===== config.mk =====
export PLATFORM = ihp-sg13g2
export DESIGN_NAME = instr_fetch_unit
export DESIGN_NICKNAME = d
export VERILOG_FILES = /design/src/rtl/fetch_pkg.sv /design/src/rtl/fetch_line_buf.sv /design/src/rtl/instr_fetch_unit.sv
export SDC_FILE = /design/constraint.sdc
export NUM_CORES = 1
export LEC_CHECK = 0
export BUFFER_PORTS_ARGS = -buffer_cell sg13g2_buf_1
export CAP_MARGIN = 30
export CORE_AREA = 25 25 141 144
export DETAILED_ROUTE_END_ITERATION = 16
export DIE_AREA = 0 0 166 169
export PLACE_DENSITY = 0.91
export SYNTH_ARGS = -nofsm -noshare
export SYNTH_HDL_FRONTEND = slang
export SYNTH_SLANG_ARGS = --single-unit

===== constraint.sdc =====
create_clock -name clock -period 5.3 [get_ports clock]
set_input_delay 0.53 -clock clock [delete_from_list [all_inputs] [get_ports clock]]
set_output_delay 0.53 -clock clock [all_outputs]
set_load 0.01 [all_outputs]

===== src/rtl/fetch_pkg.sv =====
// Shared types and constants for the instruction fetch unit.
package fetch_pkg;
  typedef enum logic {IDLE = 1'b0, REQ = 1'b1} fetch_state_t;

  localparam logic [31:0] NOP_WORD        = 32'h0000_0000;
  localparam int          DEFAULT_TIMEOUT = 255;
endpackage


===== src/rtl/fetch_line_buf.sv =====
// One-entry tagged instruction buffer: tag/data/valid registers plus the hit compare.
// Invalidate has priority over a write in the same cycle.
module fetch_line_buf (
  input  logic        clock,
  input  logic        reset,
  input  logic [29:0] lookup_tag,
  input  logic        wr_en,
  input  logic [29:0] wr_tag,
  input  logic [31:0] wr_data,
  input  logic        inv,
  output logic [31:0] rd_data,
  output logic        hit
);
  logic [29:0] tag_q, tag_d;
  logic [31:0] data_q, data_d;
  logic        valid_q, valid_d;

  always_ff @(posedge clock or posedge reset) begin
    if (reset) begin
      tag_q   <= '0;
      data_q  <= '0;
      valid_q <= 1'b0;
    end else begin
      tag_q   <= tag_d;
      data_q  <= data_d;
      valid_q <= valid_d;
    end
  end

  always_comb begin
    tag_d   = tag_q;
    data_d  = data_q;
    valid_d = valid_q;
    if (wr_en) begin
      tag_d   = wr_tag;
      data_d  = wr_data;
      valid_d = 1'b1;
    end
    if (inv) valid_d = 1'b0;
  end

  assign rd_data = data_q;
  assign hit     = valid_q && (tag_q == lookup_tag);
endmodule


===== src/rtl/instr_fetch_unit.sv =====
// Instruction fetch stage: req/ack bus master with a one-entry tagged buffer.
// Optional fetch timeout enabled by defining FETCH_TIMEOUT_EN.
module instr_fetch_unit
  import fetch_pkg::*;
#(
  parameter int ADDR_W  = 30,
  parameter int TIMEOUT = DEFAULT_TIMEOUT
) (
  input  logic              clock,
  input  logic              reset,
  input  logic [31:0]       pc,
  input  logic              fetch_en,
  input  logic              flush,
  output logic [31:0]       instruction,
  output logic              instr_valid,
  output logic              stall,
  output logic              mem_req,
  output logic [ADDR_W-1:0] mem_addr,
  input  logic              mem_ack,
  input  logic [31:0]       mem_rdata,
  output logic              fetch_err
);
  fetch_state_t state_q, state_d;
  logic [29:0]  req_addr_q, req_addr_d;
  logic         mem_req_q, mem_req_d;
  logic         discard_q, discard_d;
  logic         hit;
  logic         expire;
  logic         buf_wr;
  logic [31:0]  buf_wr_data;
  logic         unused_bits;

  assign unused_bits = ^pc[1:0];

  fetch_line_buf u_buf (
    .clock      (clock),
    .reset      (reset),
    .lookup_tag (pc[31:2]),
    .wr_en      (buf_wr),
    .wr_tag     (req_addr_q),
    .wr_data    (buf_wr_data),
    .inv        (flush),
    .rd_data    (instruction),
    .hit        (hit)
  );

`ifdef FETCH_TIMEOUT_EN
  localparam int CNT_RAW = $clog2(TIMEOUT + 1);
  localparam int CNT_W   = (CNT_RAW > 8) ? CNT_RAW : 8;

  logic [CNT_W-1:0] cnt_q, cnt_d;
  logic             err_q, err_d;

  always_ff @(posedge clock or posedge reset) begin
    if (reset) begin
      cnt_q <= '0;
      err_q <= 1'b0;
    end else begin
      cnt_q <= cnt_d;
      err_q <= err_d;
    end
  end

  // Counter is zero in the first REQ cycle, so expiry lands on the TIMEOUT-th REQ cycle.
  always_comb begin
    cnt_d  = '0;
    expire = 1'b0;
    if (state_q == REQ) begin
      cnt_d  = cnt_q + 1'b1;
      expire = !mem_ack && (cnt_q == CNT_W'(TIMEOUT - 1));
    end
    err_d = err_q | expire;
  end

  assign fetch_err = err_q;
`else
  logic unused_timeout;
  assign unused_timeout = (TIMEOUT == 0);
  assign expire         = 1'b0;
  assign fetch_err      = 1'b0;
`endif

  always_ff @(posedge clock or posedge reset) begin
    if (reset) begin
      state_q    <= IDLE;
      req_addr_q <= '0;
      mem_req_q  <= 1'b0;
      discard_q  <= 1'b0;
    end else begin
      state_q    <= state_d;
      req_addr_q <= req_addr_d;
      mem_req_q  <= mem_req_d;
      discard_q  <= discard_d;
    end
  end

  // A started request runs to ack (or expiry) regardless of pc; flush only marks it for discard.
  always_comb begin
    state_d    = state_q;
    req_addr_d = req_addr_q;
    mem_req_d  = mem_req_q;
    discard_d  = discard_q;
    case (state_q)
      IDLE: begin
        if (fetch_en && !hit && !flush) begin
          req_addr_d = pc[31:2];
          mem_req_d  = 1'b1;
          state_d    = REQ;
        end
      end
      REQ: begin
        if (mem_ack || expire) begin
          mem_req_d = 1'b0;
          discard_d = 1'b0;
          state_d   = IDLE;
        end else if (flush) begin
          discard_d = 1'b1;
        end
      end
      default: state_d = IDLE;
    endcase
  end

  always_comb begin
    buf_wr      = 1'b0;
    buf_wr_data = mem_rdata;
    if (state_q == REQ && !discard_q && !flush) begin
      if (mem_ack) begin
        buf_wr = 1'b1;
      end else if (expire) begin
        buf_wr      = 1'b1;
        buf_wr_data = NOP_WORD;
      end
    end
    instr_valid = fetch_en & hit;
    stall       = fetch_en & ~hit;
  end

  assign mem_req  = mem_req_q;
  assign mem_addr = req_addr_q[ADDR_W-1:0];
endmodule


==> impl_metrics.csv, run 1 <==
group,metric,value,unit
cts,cts_setup_buffers,0,
drt,metal4WireLength,178,um
worst_setup_path,worstPathRequired,4770,ps
die,well_tap_count,0,
layout,insertedDiodeCount,0,
power_and_ir_drop,p_sw,0.000436,W
cts,cts_made_buffers,17,
timing,hold_viol,0,
logic_synthesis,netlist_instances,255,
power_and_ir_drop,clock_power_share,0.177,
die,die-area,28100,sq um
power_and_ir_drop,power_density,256,nW/um^2
die,placementRows,31,
drt,routed_wl,14.6,mm
timing,fin_skew,2.84,ps
cts,cts.clk_slew.worst_paths,30,ps
timing,drv_slew,0,
cts,clk_latency,330,ps
cts,clkSinkCount,96,
worst_setup_path,crit_type,"input port to primary output",
drt,ant_nets,0,
die,core_area,13500,sq um
layout,final_area,8650,sq um
min_path,holdPathStages,2,
drt,dr_wl_metal3,5.46,mm
grt,grt_max_degree,17,
grt,grt_pass1_wl,22.1,mm
layout,nNetsFinal,493,
worst_setup_path,end_kind,"primary output",
cts,cts_buffer_depth,2,
logic_synthesis,ys_ff_latch,96,
layout,nFillCells,623,
cts,tritoncts,"built",
power_and_ir_drop,switching_share,0.197,
worst_setup_path,cp-start-kind,"input port",
logic_synthesis,synth_nets,324,
power_and_ir_drop,ir_drop,3260,uV
placement,dp_hpwl,12.1,mm
drt,vias_per_cell,6.07,
timing,drv_fanout,1,
cts,ctsResizeCount,0,
layout,areaGrowthSynthToFinish,19.8,%
timing,min_period,2000,ps
logic_synthesis,synth.distinct_cells,19,
drt,metal2Wirelength,8.95,mm
worst_setup_path,cp.arrival,1470,ps
timing,tns,0,ps
die,initial_core_util,0.535,
power_and_ir_drop,p_leak,364,nW
grt,track_usage,0.0713,
timing,setup_viol,0,
placement,dpl_worst_slack,3260,ps
timing,rsz0062_at_grt,"no",
timing,timing.final.ws_setup,3300,ps
timing,fmax,500,MHz
grt,overflow,0,
drt,dr.first_iter.drc_count,129,
die,die_w,166,um
placement,gp_congestion,0.530,
power_and_ir_drop,combPwrFrac,0.176,
logic_synthesis,ys_seq_area_frac,0.651,
die,die_h,169,um
drt,firstDrtPassIters,4,
flow_run,drv_cap,0,
drt,route.detailed.drc,0,
cts,cts-root-buf,"buf_4",
cts,cts_max_level,4,
run_status,violations,"max-fanout violations",
logic_synthesis,syn_area,7220,sq um
drt,top_layer,"Metal4",
logic_synthesis,yosys_warnings,1,
worst_setup_path,path_max_fanout,3,
logic_synthesis,syn_area_per_cell,28.3,sq um
power_and_ir_drop,p_int,0.00178,W
layout,drive_gt1_frac,0.0545,
die,io_pins,135,
run_status,status,"finished with violations",
drt,wire_per_inst,34.6,um
placement,portBuffers,131,
timing,fin_crit_sh,0.378,
drt,vias,2563,
min_path,hp-class,"register to register",
timing,slew_headroom,0.900,
timing,tightestPinTransition,250,ps
grt,grt_antenna_before_repair,0,
power_and_ir_drop,seq_power_share,0.646,
placement,dpl_cell_area,8260,sq um
cts,cts_hold_buffers,0,
grt,grt_pass1_vias,2871,
worst_setup_path,reg2reg_depth,7,
[through the flow]
stage                util  cells  hold WS, ps  total power, W
global route        0.641    422          323         0.00232
detailed placement  0.612    405          292         0.00184
global placement    0.612    405          273         0.00181
floorplan               -    255          260         0.00167
CTS                 0.641    422          303         0.00224
finish              0.641    422          303         0.00221
[layer usage]
layer / GRT usage / up-vias
Metal3: 0.0945 / 31
Metal4: 0.00112 / 0
Metal2: 0.203 / 1223
Metal1: - / 1309
Metal5: 0 / -
[sequential cells by signal (all words and copies together) (netlist names)]
| name | cells |
|---|---|
| u_buf.tag_q | 30 |
| state_q | 1 |
| discard_q | 1 |
| u_buf.valid_q | 1 |
| mem_addr | 30 |
| mem_req | 1 |
| u_buf.rd_data | 32 |
[logic make-up after synthesis]
group	count (synthesis)	synth area share
flops	96	0.651
mux	92	0.232
xor+xnor	30	0.0603
simple gates	16	0.0266
buf+inv	14	0.0201
compound gates	6	0.00879
other cells	1	0.00101
[final cells by class]
cell class                      instances  area [sq um]  share of cell area
Tie cell                                1          7.26            0.000839
Inverter                                3          16.3             0.00189
Timing Repair Buffer                  161          1170               0.135
Multi-Input combinational cell        144          2370               0.273
Clock buffer                           17           392              0.0453
Sequential cell                        96          4700               0.544
[synthesized netlist by cell type]
master    count  share of area
a21o_1        1         0.0018
a21oi_1       3         0.0038
a21oi_2       1         0.0020
and3_1        1         0.0018
buf_1         8         0.0080
buf_8         3         0.0098
dfrbpq_1     96           0.65
inv_1         3         0.0023
mux2_1       89           0.22
mux2_2        3         0.0083
nand2_1       1         0.0010
nand2b_1      2         0.0025
nand3_1       1         0.0013
nand4_1       7          0.011
nor4_2        2         0.0060
o21ai_1       1         0.0013
or3_1         2         0.0035
tielo         1         0.0010
xnor2_1      30          0.060
[power by group through the flow]
stage          registers, W  logic, W  clock network, W
2_1_floorplan       0.00145  0.000217                 0
3_3_place_gp        0.00143  0.000386                 0
3_5_place_dp        0.00144  0.000397                 0
4_1_cts             0.00143  0.000401          0.000401
5_1_grt             0.00146  0.000431          0.000430
6_report            0.00143  0.000390          0.000393
[layout by cell type (no fill, tap or decap), drive strengths merged]
cell / synthesis / final
a21oi: 4 / 4
nand3: 1 / 1
dfrbpq: 96 / 96
tielo: 1 / 1
nand2: 1 / 1
nand4: 7 / 7
or3: 2 / 2
buf: 11 / 178
o21ai: 1 / 1
and3: 1 / 1
a21o: 1 / 1
mux2: 92 / 92
xnor2: 30 / 30
nand2b: 2 / 2
inv: 3 / 3
nor4: 2 / 2
[path summary, 6_finish.rpt]
| path | startpoint | to | slack, ps |
|---|---|---|---|
| setup / recovery | pc[28] | instr_valid | 3300 |
| hold / removal | discard_q$_DFFE_PP0P_ | discard_q$_DFFE_PP0P_ | 300 |
| setup reg to reg | u_buf.tag_q[26]$_DFFE_PP0P_ | mem_addr[21]$_DFFE_PP0P_ | 3700 |
| hold reg to reg | discard_q$_DFFE_PP0P_ | discard_q$_DFFE_PP0P_ | 300 |
| max in group asynchronous | reset | u_buf.tag_q[11]$_DFFE_PP0P_ | 3860 |
| min in group asynchronous | reset | u_buf.rd_data[7]$_DFFE_PP0P_ | 560 |
[worst max-delay path, cell delays in order]
cell and delay, ps:
buf_1 80, xnor2_1 100, nand4_1 190, nor4_2 280, and3_1 180, buf_1 120
Note: power is estimated with default switching activity, not from simulation.
==> run 2, diff against run 1 <==
- CORE_AREA: 25 25 141 144 -> 25 25 145 148
- DIE_AREA: 0 0 166 169 -> 0 0 170 173
- PLACE_DENSITY: 0.91 -> 0.86
- clock period: 5.3 -> 1.9 ns (I/O delays scaled with it)
==> run 2 against run 1 <==
Critical path type is now register to primary output; hold slack got worse by 270 ps; routed wire length down 3.8%; clock power rose to 2.8 times the previous value; count of clock-buffer cells in the layout is the same; critical endpoint unchanged; the flow still finishes with violations (max-fanout violations).
==> impl_metrics.csv, run 2 (synthesis results as in run 1) <==
group,metric,value,unit
worst_setup_path,path_max_fanout,3,
cts,tritoncts,"built",
placement,dp_hpwl,11.5,mm
worst_setup_path,cp-startpoint,"u_buf.tag_q[19]$_DFFE_PP0P_",
placement,portBuffers,131,
drt,vias_per_cell,5.78,
drt,vias,2464,
layout,insertedDiodeCount,0,
cts,cts_made_buffers,17,
drt,wire_per_inst,32.9,um
timing,tightestPinTransition,254,ps
layout,areaGrowthSynthToFinish,20.4,%
cts,cts_buffer_depth,2,
drt,dr.first_iter.drc_count,133,
timing,hold_viol,0,
die,die_h,173,um
die,initial_core_util,0.499,
die,die-area,29400,sq um
layout,nNetsFinal,497,
grt,grt_pass1_vias,2757,
die,core_area,14500,sq um
timing,fin_crit_sh,0.813,
placement,gp_congestion,0.549,
grt,track_usage,0.0651,
timing,tns,0,ps
cts,clk_latency,330,ps
grt,grt_pass1_wl,20.9,mm
die,die_w,170,um
drt,routed_wl,14.0,mm
power_and_ir_drop,power_density,710,nW/um^2
worst_setup_path,cp.arrival,1350,ps
worst_setup_path,reg2reg_depth,6,
die,placementRows,32,
run_status,status,"finished with violations",
grt,grt_antenna_before_repair,0,
cts,clkSinkCount,96,
cts,cts_max_level,4,
drt,ant_nets,0,
worst_setup_path,crit_type,"register to primary output",
run_status,violations,"max-fanout violations",
timing,drv_slew,0,
cts,cts_setup_buffers,0,
power_and_ir_drop,p_leak,418,nW
cts,cts.clk_slew.worst_paths,30,ps
cts,ctsResizeCount,0,
worst_setup_path,r2r_end,"mem_addr[25]$_DFFE_PP0P_",
drt,route.detailed.drc,0,
timing,fmax,647,MHz
worst_setup_path,reg2reg_from,"u_buf.tag_q[19]$_DFFE_PP0P_",
layout,mostFrequentLayoutCell,"buf_1",
worst_setup_path,end_kind,"primary output",
timing,drv_fanout,1,
cts,cts-root-buf,"buf_4",
die,well_tap_count,0,
worst_setup_path,worstSetupEndpoint,"instr_valid",
grt,overflow,0,
layout,most-common-layout-cells,"buf_1, dfrbpq_1, mux2_1",
drt,firstDrtPassIters,4,
timing,rsz0062_at_grt,"no",
worst_setup_path,worstPathRequired,1710,ps
flow_run,drv_cap,0,
layout,largest_register_ffs,32,
worst_setup_path,cp-start-kind,"register",
min_path,hp-class,"input port to register",
grt,grt_max_degree,17,
timing,setup_viol,0,
timing,fin_skew,4.58,ps
power_and_ir_drop,total_power,0.00617,W
timing,min_period,1540,ps
cts,cts_hold_buffers,0,
power_and_ir_drop,ir_drop,6210,uV
die,io_pins,135,
layout,drive_gt1_frac,0.0587,
timing,slew_headroom,0.899,
worst_setup_path,reg2reg_slack,420,ps
## run 2: routing by layer
metal   GRT usage  vias to the layer above  wire length [um]  part of all wire
Metal4          0                        0                10           0.00071
Metal1          -                     1322                 -                 -
Metal3     0.0957                        4              5850              0.42
Metal5          0                        -                 0                 0
Metal2      0.172                     1138              8170              0.58
## run 2: worst max-delay path, cell delays in order (launching register included)
cell      delay, ps
dfrbpq_1        190
xnor2_1         100
nand4_1         160
nor4_2          280
and3_1          190
buf_1           100
## run 2: area by class of cell
class	instances	area, sq um
multi-input combinational	144	2370
clock buffer	17	392
fill	723	5770
tie	1	7.26
sequential	96	4700
inverter	3	18.1
timing repair buffer	165	1200
## run 2: power breakdown
group / total, W / switching, W / internal [W]
Combinational: 0.00109 / 0.000464 / 0.000626
Sequential: 0.00398 / 0.000275 / 0.00370
Clock: 0.00110 / 0.000467 / 0.000634
Total: 0.00617 / 0.00121 / 0.00496
## run 2: through the flow
stage	setup WS (ps)	hold slack (ps)	std cells	cell area, sq um	utilization
after floorplan	663	260	255	7220	-
after global placement	335	271	409	8300	0.574
after detailed placement	291	288	409	8300	0.574
after CTS	315	15.6	426	8690	0.601
after global routing	208	10.8	426	8690	0.601
final	355	30.3	426	8690	0.601
## run 2: how the worst min path moves through the flow
stage,startpoint,end,cells past startpoint
2_1_floorplan,discard_q$_DFFE_PP0P_,discard_q$_DFFE_PP0P_,2
3_3_place_gp,discard_q$_DFFE_PP0P_,discard_q$_DFFE_PP0P_,2
3_5_place_dp,discard_q$_DFFE_PP0P_,discard_q$_DFFE_PP0P_,2
4_1_cts,mem_ack,discard_q$_DFFE_PP0P_,2
5_1_grt,mem_rdata[13],u_buf.rd_data[13]$_DFFE_PP0P_,2
6_report,mem_ack,discard_q$_DFFE_PP0P_,2
==> run 3, diff against run 2 <==
- CORE_AREA: 25 25 145 148 -> 25 25 152 155
- DIE_AREA: 0 0 170 173 -> 0 0 177 180
- PLACE_DENSITY: 0.86 -> 0.82
- clock period: 1.9 -> 1.25 ns (I/O delays scaled with it)
==> run 3 against run 2 <==
The flow finishes with violations (max-fanout violations, negative setup slack); via count grew 14%; core utilization is 1.8 points higher; cell area up 16%; largest power group unchanged; worst setup slack worse by 600 ps.
==> impl_metrics.csv, run 3 (synthesis results as in run 1) <==
group,metric,value,unit
run_status,status,"finished with violations",
run_status,violations,"max-fanout violations, negative setup slack",
worst_setup_path,crit_path_max_incr_delay,190,ps
worst_setup_path,worstPathRequired,1120,ps
timing,setup_viol,34,
timing,min_period,1490,ps
power_and_ir_drop,seq_power_share,0.629,
placement,gp_congestion,0.575,
die,core_area,16200,sq um
die,placementRows,34,
worst_setup_path,path_cells,"xnor2_1 -> nand4_1 -> buf_2 -> nor4_2 -> buf_2 -> and3_1 -> buf_8",
worst_setup_path,reg2reg_from,"u_buf.tag_q[7]$_DFFE_PP0P_",
grt,grt_pass1_vias,3193,
power_and_ir_drop,p_sw,0.00193,W
layout,regArea,4710,sq um
worst_setup_path,end_kind,"primary output",
cts,cts-root-buf,"buf_4",
power_and_ir_drop,combPwrFrac,0.197,
timing,tns,-3410,ps
layout,nFillCells,748,
die,initial_core_util,0.445,
layout,nNetsFinal,572,
timing,slew_headroom,0.901,
layout,most-common-layout-cells,"buf_1, dfrbpq_1, mux2_1",
layout,multi_input_area,2370,sq um
cts,cts_made_buffers,17,
min_path,whs_endpoint,"mem_addr[23]$_DFFE_PP0P_",
drt,routed_wl,16.4,mm
placement,portBuffers,131,
min_path,hold_start,"pc[25]",
power_and_ir_drop,ir_drop,23200,uV
layout,areaGrowthSynthToFinish,39.1,%
worst_setup_path,crit_type,"register to primary output",
timing,hold_viol,0,
grt,grt_antenna_before_repair,0,
grt,track_usage,0.0699,
worst_setup_path,cp-start-kind,"register",
worst_setup_path,worst_path_dominant_cell_family,"simple AND/OR/NAND/NOR gates",
layout,drive_gt1_frac,0.108,
worst_setup_path,reg2reg_slack,-110,ps
layout,insertedDiodeCount,0,
grt,grt_max_degree,17,
grt,overflow,0,
power_and_ir_drop,switching_share,0.200,
cts,clkSinkCount,96,
cts,cts_buffer_depth,2,
flow_run,drv_cap,0,
layout,largest_register_ffs,32,
placement,dpl_cell_area,8500,sq um
worst_setup_path,cp_slowest_cell,"dfrbpq_2",
die,die_w,177,um
die,die_h,180,um
timing,timing.final.ws_setup,-241,ps
layout,final_area,10000,sq um
die,io_pins,135,
power_and_ir_drop,power_density,961,nW/um^2
cts,clk_latency,340,ps
cts,tritoncts,"built",
layout,fin_util,0.619,
die,well_tap_count,0,
drt,vias,2802,
timing,fin_crit_sh,1.19,
placement,dp_hpwl,12.0,mm
worst_setup_path,r2r_end,"mem_addr[24]$_DFFE_PP0P_",
timing,drv_slew,0,
drt,route.detailed.drc,0,
min_path,hp-class,"input port to register",
timing,drv_fanout,1,
worst_setup_path,cpMostUsedCell,"buf_2",
grt,grt_pass1_wl,24.5,mm
worst_setup_path,cp.arrival,1370,ps
timing,tightestPinTransition,248,ps
timing,fin_skew,5.29,ps
worst_setup_path,worst-path-buf-inv,3,
drt,wire_per_inst,32.7,um
worst_setup_path,reg2reg_depth,9,
drt,ant_nets,0,
power_and_ir_drop,p_int,0.00773,W
layout,mostFrequentLayoutCell,"buf_1",
worst_setup_path,path_max_fanout,2,
cts,cts.clk_slew.worst_paths,30,ps
power_and_ir_drop,p_leak,479,nW
cts,cts_max_level,4,
min_path,holdPathStages,2,
drt,firstDrtPassIters,4,
power_and_ir_drop,total_power,0.00966,W
timing,fmax,671,MHz
drt,dr.first_iter.drc_count,117,
power_and_ir_drop,clock_power_share,0.175,
drt,vias_per_cell,5.59,
timing,rsz0062_at_grt,"yes",
die,die-area,31900,sq um
## run 3: cell types whose count changed in the layout (fill, tap and decap cells not counted)
cell and delta:
dlygate4sd3_1 +53, buf_2 +12, buf_16 +5, buf_8 +5, buf_1 -4, buf_4 +4
dfrbpq_1 -3, dfrbpq_2 +3
## run 3: area by class of cell
class / instances / area share
clock buffers: 17 / 0.0390
inverters: 3 / 0.00181
multi-input cells: 144 / 0.236
flip-flops and latches: 96 / 0.469
tie cells: 1 / 0.000723
repair buffers: 240 / 0.254
## run 3: repair_timing
action,in CTS,in global routing
setup buffers,7,2
hold buffers,49,4
gates resized for setup,18,15
setup endpoints to repair,33,34
hold endpoints to repair,49,4
pin swaps,7,3
cloned,0,0
## run 3: power by group through the flow
stage / combinational, W / clock [W] / sequential (W)
after floorplan: 0.000922 / 0 / 0.00614
after global placement: 0.00171 / 0 / 0.00604
after detailed placement: 0.00175 / 0 / 0.00609
after CTS: 0.00189 / 0.00172 / 0.00607
after global routing: 0.00208 / 0.00182 / 0.00616
final: 0.00190 / 0.00169 / 0.00607
## run 3: metal layers
layer / wire (um) / GRT usage / up-vias
Metal2: 8870 / 0.171 / 1299
Metal1: - / - / 1473
Metal4: 255 / 0.00110 / 0
Metal5: 0 / 0 / -
Metal3: 7250 / 0.113 / 30
## run 3: worst max-delay path by stage
stage | from | endpoint | slack [ps] | cells after the start
finish | u_buf.tag_q[7]$_DFFE_PP0P_ | instr_valid | -240 | 7
global route | u_buf.tag_q[29]$_DFFE_PP0P_ | instr_valid | -350 | 7
CTS | u_buf.tag_q[7]$_DFFE_PP0P_ | instr_valid | -240 | 7
detailed placement | u_buf.tag_q[16]$_DFFE_PP0P_ | mem_addr[22]$_DFFE_PP0P_ | -110 | 7
global placement | pc[18] | mem_addr[29]$_DFFE_PP0P_ | -100 | 8
floorplan | reset | discard_q$_DFFE_PP0P_ | 80 | 1
## run 3: stage by stage
stage               setup WS [ps]  hold slack [ps]  std cells
global route                 -351             4.68        501
finish                       -241             20.7        501
CTS                          -239             1.31        498
detailed placement           -111              295        425
floorplan                    78.4              197        255
global placement            -95.9              271        424
